<file path="src/rtl/frame_pair_diff_pkg.sv">
// Shared video definitions for the frame pair differencer: read-back FSM
// encoding, skip-frame range and stage-1 control bundle.
package frame_pair_diff_pkg;

  typedef logic [1:0] fsm_state_t;

  localparam fsm_state_t ST_IDLE  = 2'd0;
  localparam fsm_state_t ST_PRIME = 2'd1;
  localparam fsm_state_t ST_RUN   = 2'd2;

  localparam int SKIP_MIN   = 1;
  localparam int SKIP_MAX   = 15;
  localparam int SKIP_CNT_W = 4;

  // Control bits captured alongside the current pixel so they line up with pix_prev
  typedef struct packed {
    logic clken;
    logic vsync;
    logic hsync;
    logic run;
    logic fend;
  } s1_ctrl_t;

  function automatic int clamp_skip(input int n);
    if (n < SKIP_MIN) begin
      return SKIP_MIN;
    end else if (n > SKIP_MAX) begin
      return SKIP_MAX;
    end else begin
      return n;
    end
  endfunction

endpackage

</file>
<file path="src/rtl/frame_pair_diff_ctrl.sv">
// Read-back controller: detects frame ends on ivsync and sequences
// IDLE -> PRIME -> RUN once SKIP_FRAMES complete frames are in SDRAM.
module frame_rd_ctrl
  import frame_pair_diff_pkg::*;
#(
  parameter int SKIP_FRAMES = 1
) (
  input  logic clk,
  input  logic resetb,
  input  logic ivsync,
  input  logic sync_clr,
  output logic run,
  output logic frame_end
);

  localparam logic [SKIP_CNT_W-1:0] SKIP_N  = SKIP_CNT_W'(clamp_skip(SKIP_FRAMES));
  localparam logic [SKIP_CNT_W-1:0] CNT_ONE = {{(SKIP_CNT_W-1){1'b0}}, 1'b1};

  fsm_state_t            state_q;
  fsm_state_t            state_d;
  logic [SKIP_CNT_W-1:0] prime_cnt_q;
  logic [SKIP_CNT_W-1:0] prime_cnt_d;
  logic                  ivsync_q;

  assign frame_end = ivsync_q & ~ivsync;
  assign run       = (state_q == ST_RUN);

  // Next-state logic; a restart pulse overrides any coincident frame end
  always_comb begin
    state_d     = state_q;
    prime_cnt_d = prime_cnt_q;
    if (sync_clr) begin
      state_d     = ST_IDLE;
      prime_cnt_d = '0;
    end else begin
      case (state_q)
        ST_IDLE: begin
          if (frame_end) begin
            state_d     = ST_PRIME;
            prime_cnt_d = '0;
          end else begin
            state_d     = ST_IDLE;
          end
        end
        ST_PRIME: begin
          if (frame_end) begin
            if ((prime_cnt_q + CNT_ONE) == SKIP_N) begin
              state_d     = ST_RUN;
              prime_cnt_d = '0;
            end else begin
              state_d     = ST_PRIME;
              prime_cnt_d = prime_cnt_q + CNT_ONE;
            end
          end else begin
            state_d = ST_PRIME;
          end
        end
        ST_RUN: begin
          state_d = ST_RUN;
        end
        default: begin
          state_d     = ST_IDLE;
          prime_cnt_d = '0;
        end
      endcase
    end
  end

  // State, frame count and vsync history registers
  always_ff @(posedge clk or negedge resetb) begin
    if (!resetb) begin
      state_q     <= ST_IDLE;
      prime_cnt_q <= '0;
      ivsync_q    <= 1'b0;
    end else begin
      state_q     <= state_d;
      prime_cnt_q <= prime_cnt_d;
      ivsync_q    <= ivsync;
    end
  end

endmodule

</file>
<file path="src/rtl/frame_pair_diff.sv">
// Two-stage pixel pair pipeline: pairs the live pixel with its SDRAM copy
// from the previous frame, flags motion and counts moving pixels per frame.
module frame_pair_diff
  import frame_pair_diff_pkg::*;
#(
  parameter int PIX_W       = 8,
  parameter int SKIP_FRAMES = 1,
  parameter int CNT_W       = 19
) (
  input  logic                 clk,
  input  logic                 resetb,
  input  logic                 clken,
  input  logic                 ivsync,
  input  logic                 ihsync,
  input  logic [PIX_W-1:0]     pix_cur,
  input  logic [PIX_W-1:0]     pix_prev,
  input  logic [PIX_W-1:0]     thresh,
  input  logic                 diff_en,
  input  logic                 sync_clr,
  output logic                 oe,
  output logic                 ovsync,
  output logic                 ohsync,
  output logic [2*PIX_W-1:0]   opair,
  output logic [PIX_W-1:0]     odiff,
  output logic                 omotion,
  output logic                 sdr_rd,
  output logic                 sdr_nwr,
  output logic [CNT_W-1:0]     frame_motion,
  output logic                 frame_done
);

  localparam logic [CNT_W-1:0] CNT_MAX = {CNT_W{1'b1}};
  localparam logic [CNT_W-1:0] CNT_ONE = {{(CNT_W-1){1'b0}}, 1'b1};

  logic run_s;
  logic frame_end_s;

  frame_rd_ctrl #(
    .SKIP_FRAMES(SKIP_FRAMES)
  ) u_rd_ctrl (
    .clk       (clk),
    .resetb    (resetb),
    .ivsync    (ivsync),
    .sync_clr  (sync_clr),
    .run       (run_s),
    .frame_end (frame_end_s)
  );

  assign sdr_rd  = run_s & clken;
  assign sdr_nwr = run_s;

  logic [PIX_W-1:0]   s1_pix_q;
  s1_ctrl_t           s1_q;
  s1_ctrl_t           s1_d;

  logic               oe_q, oe_d;
  logic               ovsync_q, ovsync_d;
  logic               ohsync_q, ohsync_d;
  logic [2*PIX_W-1:0] opair_q, opair_d;
  logic [PIX_W-1:0]   odiff_q, odiff_d;
  logic               omotion_q, omotion_d;
  logic [CNT_W-1:0]   mot_cnt_q, mot_cnt_d;
  logic [CNT_W-1:0]   frame_motion_q, frame_motion_d;
  logic               frame_done_q, frame_done_d;

  logic               valid_s;
  logic               gate_s;
  logic [PIX_W-1:0]   diff_s;
  logic [CNT_W-1:0]   cnt_inc_s;

  // Stage-1 control bundle assembly
  always_comb begin
    s1_d       = '0;
    s1_d.clken = clken;
    s1_d.vsync = ivsync;
    s1_d.hsync = ihsync;
    s1_d.run   = run_s;
    s1_d.fend  = frame_end_s;
  end

  // Stage 1: delay the live side by one cycle to meet the SDRAM read data
  always_ff @(posedge clk or negedge resetb) begin
    if (!resetb) begin
      s1_pix_q <= '0;
      s1_q     <= '0;
    end else begin
      s1_pix_q <= pix_cur;
      s1_q     <= s1_d;
    end
  end

  assign valid_s = s1_q.clken & s1_q.vsync & s1_q.hsync;
  assign gate_s  = s1_q.run & diff_en & valid_s;
  assign diff_s  = (s1_pix_q >= pix_prev) ? (s1_pix_q - pix_prev) : (pix_prev - s1_pix_q);

  // Stage-2 next values; the stage-1 frame end is exactly the ovsync fall
  always_comb begin
    oe_d      = valid_s;
    ovsync_d  = s1_q.vsync;
    ohsync_d  = s1_q.hsync;
    opair_d   = s1_q.run ? {s1_pix_q, pix_prev} : '0;
    odiff_d   = gate_s ? diff_s : '0;
    omotion_d = gate_s & (diff_s > thresh);
    cnt_inc_s = (omotion_q && (mot_cnt_q != CNT_MAX)) ? (mot_cnt_q + CNT_ONE) : mot_cnt_q;
    if (s1_q.fend) begin
      frame_motion_d = cnt_inc_s;
      frame_done_d   = 1'b1;
    end else begin
      frame_motion_d = frame_motion_q;
      frame_done_d   = 1'b0;
    end
    mot_cnt_d = (sync_clr || s1_q.fend) ? '0 : cnt_inc_s;
  end

  // Stage 2: registered outputs and per-frame motion accounting
  always_ff @(posedge clk or negedge resetb) begin
    if (!resetb) begin
      oe_q           <= 1'b0;
      ovsync_q       <= 1'b0;
      ohsync_q       <= 1'b0;
      opair_q        <= '0;
      odiff_q        <= '0;
      omotion_q      <= 1'b0;
      mot_cnt_q      <= '0;
      frame_motion_q <= '0;
      frame_done_q   <= 1'b0;
    end else begin
      oe_q           <= oe_d;
      ovsync_q       <= ovsync_d;
      ohsync_q       <= ohsync_d;
      opair_q        <= opair_d;
      odiff_q        <= odiff_d;
      omotion_q      <= omotion_d;
      mot_cnt_q      <= mot_cnt_d;
      frame_motion_q <= frame_motion_d;
      frame_done_q   <= frame_done_d;
    end
  end

  assign oe           = oe_q;
  assign ovsync       = ovsync_q;
  assign ohsync       = ohsync_q;
  assign opair        = opair_q;
  assign odiff        = odiff_q;
  assign omotion      = omotion_q;
  assign frame_motion = frame_motion_q;
  assign frame_done   = frame_done_q;

endmodule

</file>
<file path="config.mk">
export PLATFORM = ihp-sg13g2
export DESIGN_NAME = frame_pair_diff
export DESIGN_NICKNAME = d
export VERILOG_FILES = /design/src/rtl/frame_pair_diff_pkg.sv /design/src/rtl/frame_pair_diff_ctrl.sv /design/src/rtl/frame_pair_diff.sv
export SDC_FILE = /design/constraint.sdc
export NUM_CORES = 1
export LEC_CHECK = 0
export BUFFER_PORTS_ARGS = -buffer_cell sg13g2_buf_2
export CAP_MARGIN = 20
export CORE_MARGIN = 20
export CORE_UTILIZATION = 40
export DETAILED_ROUTE_END_ITERATION = 12
export PLACE_DENSITY_LB_ADDON = 0.12
export SLEW_MARGIN = 20
export SYNTH_ARGS = -nofsm -noshare
export SYNTH_HDL_FRONTEND = slang
export SYNTH_HIERARCHICAL = 1
export SYNTH_SLANG_ARGS = --single-unit
</file>
<file path="constraint.sdc">
create_clock -name clk -period 4.86 [get_ports clk]
set_clock_uncertainty 0.1 [all_clocks]
set_input_delay 0.972 -clock clk [delete_from_list [all_inputs] [get_ports clk]]
set_output_delay 0.972 -clock clk [all_outputs]
set_load 0.05 [all_outputs]
</file>
# After elaboration in Yosys (flattened, before gate mapping)
# Index checks and enable logic that the tools add are counted.
# word_totals
register_bits	86
in_bits	31
output_inout_bits	50
wordCells	58
# classes
add_sub_neg	4
order_cmp	2
eq_ne	7
n_mux	16
n_bitwise	8
n_reduce_logical	4
# ops
cell	count
19-bit 2-to-1 mux	2
19-bit by 1-bit adder with 19-bit output, second input constant	1
19-bit != test, second input constant	1
16-bit 2-to-1 mux	1
4-bit 2-to-1 mux	4
8-bit 2-to-1 mux	2
8-bit subtractor	2
4-bit case mux with 3 select lines	1
8-bit greater-or-equal comparator	1
8-bit > comparator	1
1-bit bitwise AND	7
2-bit 2-to-1 mux	3
3-bit != test, second input constant	2
2-bit case mux with 3 select lines	1
4-bit by 1-bit adder with 4-bit output, second input constant	1
4-bit by 1-bit equality test with 1-bit output, second input constant	1
3-bit AND reduction	1
2-bit by 1-bit equality test with 1-bit output, second input constant	1
2-bit equality test, second input constant	1
2-bit zero test	1
1-bit 2-to-1 mux	2
2-bit != test, second input constant	1
1-bit logical AND	1
1-bit logical OR	1
1-bit inverter	1

# Logic depth before layout (Yosys ltp)
# Gate-level depths: netlist (run 1).
# depth
depth_word	6
depth_mapped	13
mapped_depth_nobuf	10

# Hierarchy
# The synthesis (run 1) kept the hierarchy.
# modules_own_cells
module	instances	cells_per_inst	area_per_inst_um2	seq_area_each_um2
frame_pair_diff	1	401	7081.5	3919.1
frame_rd_ctrl	1	41	665.8	342.9

# Least setup slack after synthesis (run 1)
# No wires, ideal clock.
# synth_timing
path_type	in2reg
start	input port pix_prev[5]
end	register omotion_q (netlist: omotion)
t_arrival_ns	2.313
path_slack_ns	2.309
path_stages	12
cell_sequence	inv_1 > o21ai_1 > nand4_1 > a221oi_1 > buf_4 > buf_8 > or3_2 > a22oi_1 > a22oi_1 > a21o_1 > nand4_1 > a221oi_1
# synth_between
elab_chain_cells	4
word_cells_on_any_way	6
cone_classes	add/sub (2); order compare (2); mux (1); bitwise (1)
# synth_lines
element	line_no	text
from (decl)	frame_pair_diff.sv:16	input logic [PIX_W-1:0] pix_prev,
8-bit subtractor / 8-bit greater-or-equal comparator (equally long branches)	frame_pair_diff.sv:94	assign diff_s = (s1_pix_q >= pix_prev) ? (s1_pix_q - pix_prev) : (pix_prev - s1_pix_q);
8-bit 2-to-1 mux (*)	frame_pair_diff.sv:94	
8-bit > comparator (*)	frame_pair_diff.sv:103	omotion_d = gate_s & (diff_s > thresh);
1-bit bitwise AND (*)	frame_pair_diff.sv:103	
net omotion_d	frame_pair_diff.sv:61	logic omotion_q, omotion_d;
to (signal assigned)	frame_pair_diff.sv:133	omotion_q <= omotion_d;
to (decl)	frame_pair_diff.sv:61	
# The timed path passes the listed nets; every way through them passes the cells marked *.
# A chain may end at the register's enable or synchronous reset.

# Final worst setup path (run 1)
# Same ends and word-level chain as after synthesis.

==> metrics.md, run 1 <==
| Metric | Value |
|---|---|
| CTS H-tree depth | `4` |
| Postcts setup bufs | `0` |
| Top FF cell, synth | `dfrbpq_1` |
| Total CTS buffers | `17` |
| P per Cell Area | `a little over 200 nW/um^2` |
| HP Start | `ovsync_d` |
| Least-Margin Pin Slew | `approximately 0.30 ns` |
| Status | `complete, but fails checks` |
| Die width | `179 um` |
| Final core occ | `a little under 50%` |
| Max Cap Viol | `0` |
| Clock buffer depth | `2` |
| Max-fanout violation count | `1` |
| Failing checks | `fanout limit` |
| Antenna violations before repair | `0` |
| Vias in the first global route | `roughly 3,500` |
| WL/cell | `between 20 and 30 um` |
| CORE AREA | `between 15,000 and 20,000 um^2` |
| Setup_tns | `0 ns` |
| Hold Path Stages | `0` |
| Post-synthesis cell area | `roughly 7700 um^2` |
| Fill cell count | `~1,100` |
| CTS tree | `done` |
| F_max | `approximately 350 MHz` |
| Drc violations | `0` |
| Largest net degree at the start of global routing | `17` |
| CTS sink cnt | `87` |
| Area Growth Syn to Fin | `20.5%` |
| First-pass GRT wire length | `around 23 mm` |
| Die Ht | `approximately 180 um` |
| Final period util | `between 50% and 60%` |
| Share of layout cells above drive strength 1 | `between 20% and 30%` |
| Ports | `just over 80` |
| Sequential-to-total area share from yosys stat | `55.0%` |
| Max-slew violations | `0` |
| ANT nets after route | `0` |
| Gpl congestion | `around 0.51` |
| Sequential power share | `roughly 53%` |
| GRT overflow | `0` |
| Final wirelength | `between 10 and 15 mm` |
| Hold crit path type | `reg -> reg` |
| Root Buffer | `buf_8` |
| Critical register-to-register path startpoint | `s1_pix_q[2]` |
| Library cells used by synthesis | `37` |
| Reg clk slew, reported paths | `roughly 0.03 ns` |
| R2R depth | `13` |
| Placed cell area | `between 8000 and 9000 um^2` |
| Finished Cell Area | `about 9300 um^2` |
| Combinational share of power | `about a tenth` |
| Critical path launch point type | `primary input` |
| Minimum clock period after layout | `2.88 ns` |
| Total track usage | `6.26%` |
| Critical path type | `in -> reg` |
| Final setup fails | `0` |
| Post-synthesis cell count | `approximately 440` |
| Drt pass-1 iters | `4` |
| Max VDD drop | `between 2000 and 2500 uV` |
| Initial Utilization | `between 40% and 50%` |
| CP endpoint kind | `register` |
| Psw | `~0.35 mW` |
| FF+latch count, synth | `87` |
| I/O Buffers | `80` |
| Layout Nets | `about 590` |
| Commonest non-fill, non-tap cell in the layout | `dfrbpq_1` |
| WP data arrival | `approximately 3 ns` |
| Ant diodes | `0` |
| Switch share | `a little under a fifth` |
| Critical Path Fanout Max | `8` |
| RSZ-0062 raised after global routing | `no` |
| Most frequent cells in the layout | `dfrbpq_1 (87), buf_2 (80), nor2_1 (61)` |
| Worst path required time | `4.91 ns` |
| Avg Cell Area, Syn | `around 18 um^2` |
| Std-Cell Rows | `36` |
| Internal | `~1.6 mW` |
| Crit path launch | `pix_prev[5]` |
| TAP cells | `0` |
| Fin. Hold Viols | `0` |
| CTS resizes | `0` |
| Post-DP HPWL | `roughly 11 mm` |
| Clock latency on the worst-skew pair | `approximately 0.30 ns` |
| DIE AREA | `32,100 um^2` |
| Worst relative slew slack | `roughly nine tenths` |
| DR iter-0 viols | `around 120` |
| P_leak | `655 nW` |
| Vias | `~3,300` |
| Hold-fix buffers at CTS | `0` |
| Clk pwr share | `38.1%` |
| Yosys warnings | `4` |
| Routed vias/inst | `roughly 5.9` |
| Syn Nets | `approximately 470` |
[layout make-up]
class | count | area [um^2] | share of cell area [%]
clock buffer | 17 | 749 | 8.03
clock inverter | 9 | 49.0 | 0.525
inverter | 20 | 109 | 1.17
multi-input combinational | 322 | 3230 | 34.6
sequential | 87 | 4260 | 45.7
timing repair buffer | 109 | 936 | 10.0
[path summary, 6_finish.rpt]
path,endpoint,slack [ns]
setup / recovery,omotion,1.98
hold / removal,ovsync,0.10
setup reg to reg,omotion,2.42
hold reg to reg,ovsync,0.10
max in group asynchronous,mot_cnt_q[11],2.92
min in group asynchronous,opair[10],1.00
[cells in the mapped netlist, drive strengths merged, types with 2 or more instances]
library cell  number  area, um^2
o21ai             25         227
nor2              63         464
a22oi              5        54.2
inv               20         109
xnor2             10         145
nor2b             14         134
buf               13         149
and3               8         102
or2                2        20.0
a221oi             7         102
or3                3        41.7
and4              10         156
or4                6        92.5
nand4             12         131
nor3               8        79.8
nand3             14         127
nand2b             9        81.6
nand2             24         178
a21oi             40         363
and2              28         254
nand3b             4        50.8
a21o               9         114
xor2              17         247
dfrbpq            87        4260
nor4               3        43.5
[sequential cells by signal (all words and copies together), names as in the netlist]
name,count
odiff,8
s1_q,3
opair,16
omotion,1
s1_pix_q,8
u_rd_ctrl/prime_cnt_q,4
mot_cnt_q,19
ovsync,1
frame_done,1
u_rd_ctrl/ivsync_q,1
ohsync,1
ohsync_d,1
ovsync_d,1
u_rd_ctrl/state_q,2
frame_motion,19
oe,1
[critical path, stage by stage]
cell and delay (ns):
buf_2 0.07, inv_1 0.07, o21ai_1 0.16, nand4_1 0.15, a221oi_1 0.30, buf_1 0.22
buf_1 0.19, or3_2 0.14, a22oi_1 0.08, a22oi_1 0.16, a21o_1 0.15, nand4_1 0.11
a221oi_1 0.16
[logic make-up (layout without fill, tap and decap cells)]
group | count (synthesis) | after routing | share of synthesized area [%]
AND/OR/NAND/NOR | 208 | 208 | 25.2
flip-flops | 87 | 87 | 55.0
AO/OA/AOI/OAI | 86 | 86 | 11.1
buffers and inverters | 33 | 155 | 3.33
XOR/XNOR | 27 | 27 | 5.06
multiplexers | 1 | 1 | 0.258
[routing by layer]
layer	track usage [%]	up-vias	routed length, um
Metal5	0	-	3
Metal1	-	1838	-
Metal2	15.7	1456	7850
Metal3	9.97	17	6310
Metal4	0	3	85
[power by group through the flow]
stage | clock (mW) | combinational (mW) | sequential [mW]
2_1_floorplan | 0 | 0.0882 | 1.05
6_report | 0.726 | 0.177 | 1.01
5_1_grt | 0.770 | 0.194 | 1.01
3_3_place_gp | 0 | 0.176 | 1.01
4_1_cts | 0.738 | 0.178 | 1.01
3_5_place_dp | 0 | 0.178 | 1.01
[metrics by stage]
stage / setup slack, ns / instances / hold slack [ns] / power, mW
6_report: 1.98 / 564 / 0.102 / 1.91
5_1_grt: 1.77 / 564 / 0.111 / 1.97
4_1_cts: 2.02 / 564 / 0.104 / 1.92
3_5_place_dp: 1.73 / 538 / 0.0961 / 1.19
3_3_place_gp: 1.80 / 538 / 0.0951 / 1.19
2_1_floorplan: 2.31 / 442 / 0.0919 / 1.13
Note: power is estimated with default switching activity, not from simulation.
==> run 2, diff against run 1 <==
==> constraint.sdc (replaced) <==
create_clock -name clk -period 2.5 [get_ports clk]
set_clock_uncertainty 0.1 [all_clocks]
set_input_delay 0.5 -clock clk [delete_from_list [all_inputs] [get_ports clk]]
set_output_delay 0.5 -clock clk [all_outputs]
set_load 0.05 [all_outputs]
==> metrics.md, run 2 (synthesized netlist as in run 1, its figures left out) <==
| Metric | Value |
|---|---|
| Status | `complete, but fails checks` |
| Failing checks | `fanout limit` |
| I/O Buffers | `80` |
| F_max | `about 460 MHz` |
| Layout Nets | `just under 600` |
| P_leak | `645 nW` |
| Placed cell area | `roughly 8600 um^2` |
| Initial Utilization | `41.0%` |
| TAP cells | `0` |
| Pre-CTS setup slack | `between 0.04 and 0.05 ns` |
| Hold-fix buffers at CTS | `0` |
| Max-slew violations | `0` |
| Gpl congestion | `0.507` |
| Worst path required time | `about 2.6 ns` |
| Die width | `around 180 um` |
| CTS sink cnt | `87` |
| DR iter-0 viols | `~180` |
| Reg clk slew, reported paths | `approximately 0.030 ns` |
| Setup_tns | `0 ns` |
| Clk pwr share | `a little under two fifths` |
| Max Cap Viol | `0` |
| Antenna violations before repair | `0` |
| Critical Path Fanout Max | `8` |
| Drt pass-1 iters | `4` |
| PnR worst setup slack | `approximately 0.32 ns` |
| Ant diodes | `0` |
| Hold crit path type | `reg -> reg` |
| Total CTS buffers | `17` |
| Routed vias/inst | `between 6 and 7` |
| R2r setup slk | `about 0.35 ns` |
| Postcts setup bufs | `0` |
| Commonest non-fill, non-tap cell in the layout | `dfrbpq_1` |
| Clock latency on the worst-skew pair | `0.29 ns` |
| CTS resizes | `0` |
| Post-DP HPWL | `~11 mm` |
| CTS H-tree depth | `4` |
| First-pass GRT wire length | `22.5 mm` |
| Final core occ | `between 40% and 50%` |
| Combinational share of power | `under 10%` |
| Finished Cell Area | `~9400 um^2` |
| Max VDD drop | `just over 3000 uV` |
| Vias | `3,415` |
| Critical path launch point type | `primary input` |
| CORE AREA | `18,900 um^2` |
| Root Buffer | `buf_8` |
| Routed length on Metal4 | `roughly 130 um` |
| Fill cell count | `between 1,000 and 1,500` |
| RSZ-0062 raised after global routing | `no` |
| Fin. Hold Viols | `0` |
| WL/cell | `roughly 26 um` |
| WP data arrival | `approximately 2.2 ns` |
| Least-Margin Pin Slew | `roughly 0.27 ns` |
| CTS tree | `done` |
| Final period util | `between 80% and 90%` |
| Internal | `around 3.0 mW` |
| Metal3 WL | `6.34 mm` |
| DIE AREA | `32,100 um^2` |
| Largest net degree at the start of global routing | `17` |
| Minimum clock period after layout | `2.18 ns` |
| Wire length on Metal2 | `~8.2 mm` |
| Drc violations | `0` |
| Psw | `0.699 mW` |
| Worst relative slew slack | `89.3%` |
| CP endpoint kind | `register` |
| Final setup fails | `0` |
| Sequential power share | `52.4%` |
| P per Cell Area | `around 400 nW/um^2` |
| Critical path type | `in -> reg` |
| Ports | `81` |
| Total track usage | `about 6.3%` |
| Std-Cell Rows | `36` |
| Switch share | `roughly a fifth` |
| Final wirelength | `14.7 mm` |
| Share of layout cells above drive strength 1 | `21.0%` |
| Die Ht | `around 180 um` |
| GRT overflow | `0` |
| ANT nets after route | `0` |
| Area Growth Syn to Fin | `20.9%` |
| Most frequent cells in the layout | `dfrbpq_1 (87), buf_2 (82), nor2_1 (61)` |
| Vias in the first global route | `between 3,000 and 4,000` |
| Max-fanout violation count | `1` |
| Clock buffer depth | `2` |
## run 2: through the flow
| stage | hold slack (ns) | instances | power (mW) |
|---|---|---|---|
| after global placement | 0.0956 | 542 | 2.31 |
| after floorplan | 0.0919 | 442 | 2.21 |
| after detailed placement | 0.0965 | 542 | 2.32 |
| after global routing | 0.0958 | 568 | 3.85 |
| after CTS | 0.0948 | 568 | 3.76 |
| final | 0.100 | 568 | 3.72 |
## run 2: layout make-up
cell class              instances  area [um^2]  area share, %
flip-flops and latches         87         4260           45.5
clock buffers                  17          749           8.00
multi-input cells             322         3230           34.5
inverters                      20          109           1.16
repair buffers                113          969           10.3
clock inverters                 9         49.0          0.523
## run 2: final timing paths
path,start,to,depth (start not counted)
worst min-delay path,ovsync_d,ovsync,0
worst min register to register,ovsync_d,ovsync,0
max in group asynchronous,resetb,opair[14],4
worst max register to register,s1_pix_q[4],omotion,12
worst max-delay path,pix_prev[5],omotion,13
min in group asynchronous,resetb,frame_motion[4],1
## run 2: power by group through the flow
stage,Sequential (mW),Combinational [mW],Clock [mW]
2_1_floorplan,2.03,0.171,0
3_3_place_gp,1.97,0.346,0
3_5_place_dp,1.97,0.349,0
4_1_cts,1.95,0.350,1.46
5_1_grt,1.96,0.380,1.51
6_report,1.95,0.349,1.42
## run 2: worst max-delay path, stage by stage
cell	delay, ns
buf_2	0.08
inv_1	0.07
o21ai_1	0.17
nand4_1	0.16
a221oi_1	0.18
buf_2	0.16
buf_1	0.16
o21ai_1	0.11
and4_2	0.11
a22oi_1	0.12
a21o_1	0.15
nand4_1	0.11
a221oi_1	0.17
## run 2: metal layers
| layer | vias to the layer above | GRT usage, % | share of wire [%] |
|---|---|---|---|
| Metal5 | - | 0 | 0 |
| Metal4 | 0 | 0 | 0.89 |
| Metal3 | 36 | 9.90 | 43 |
| Metal2 | 1539 | 15.8 | 56 |
| Metal1 | 1840 | - | - |
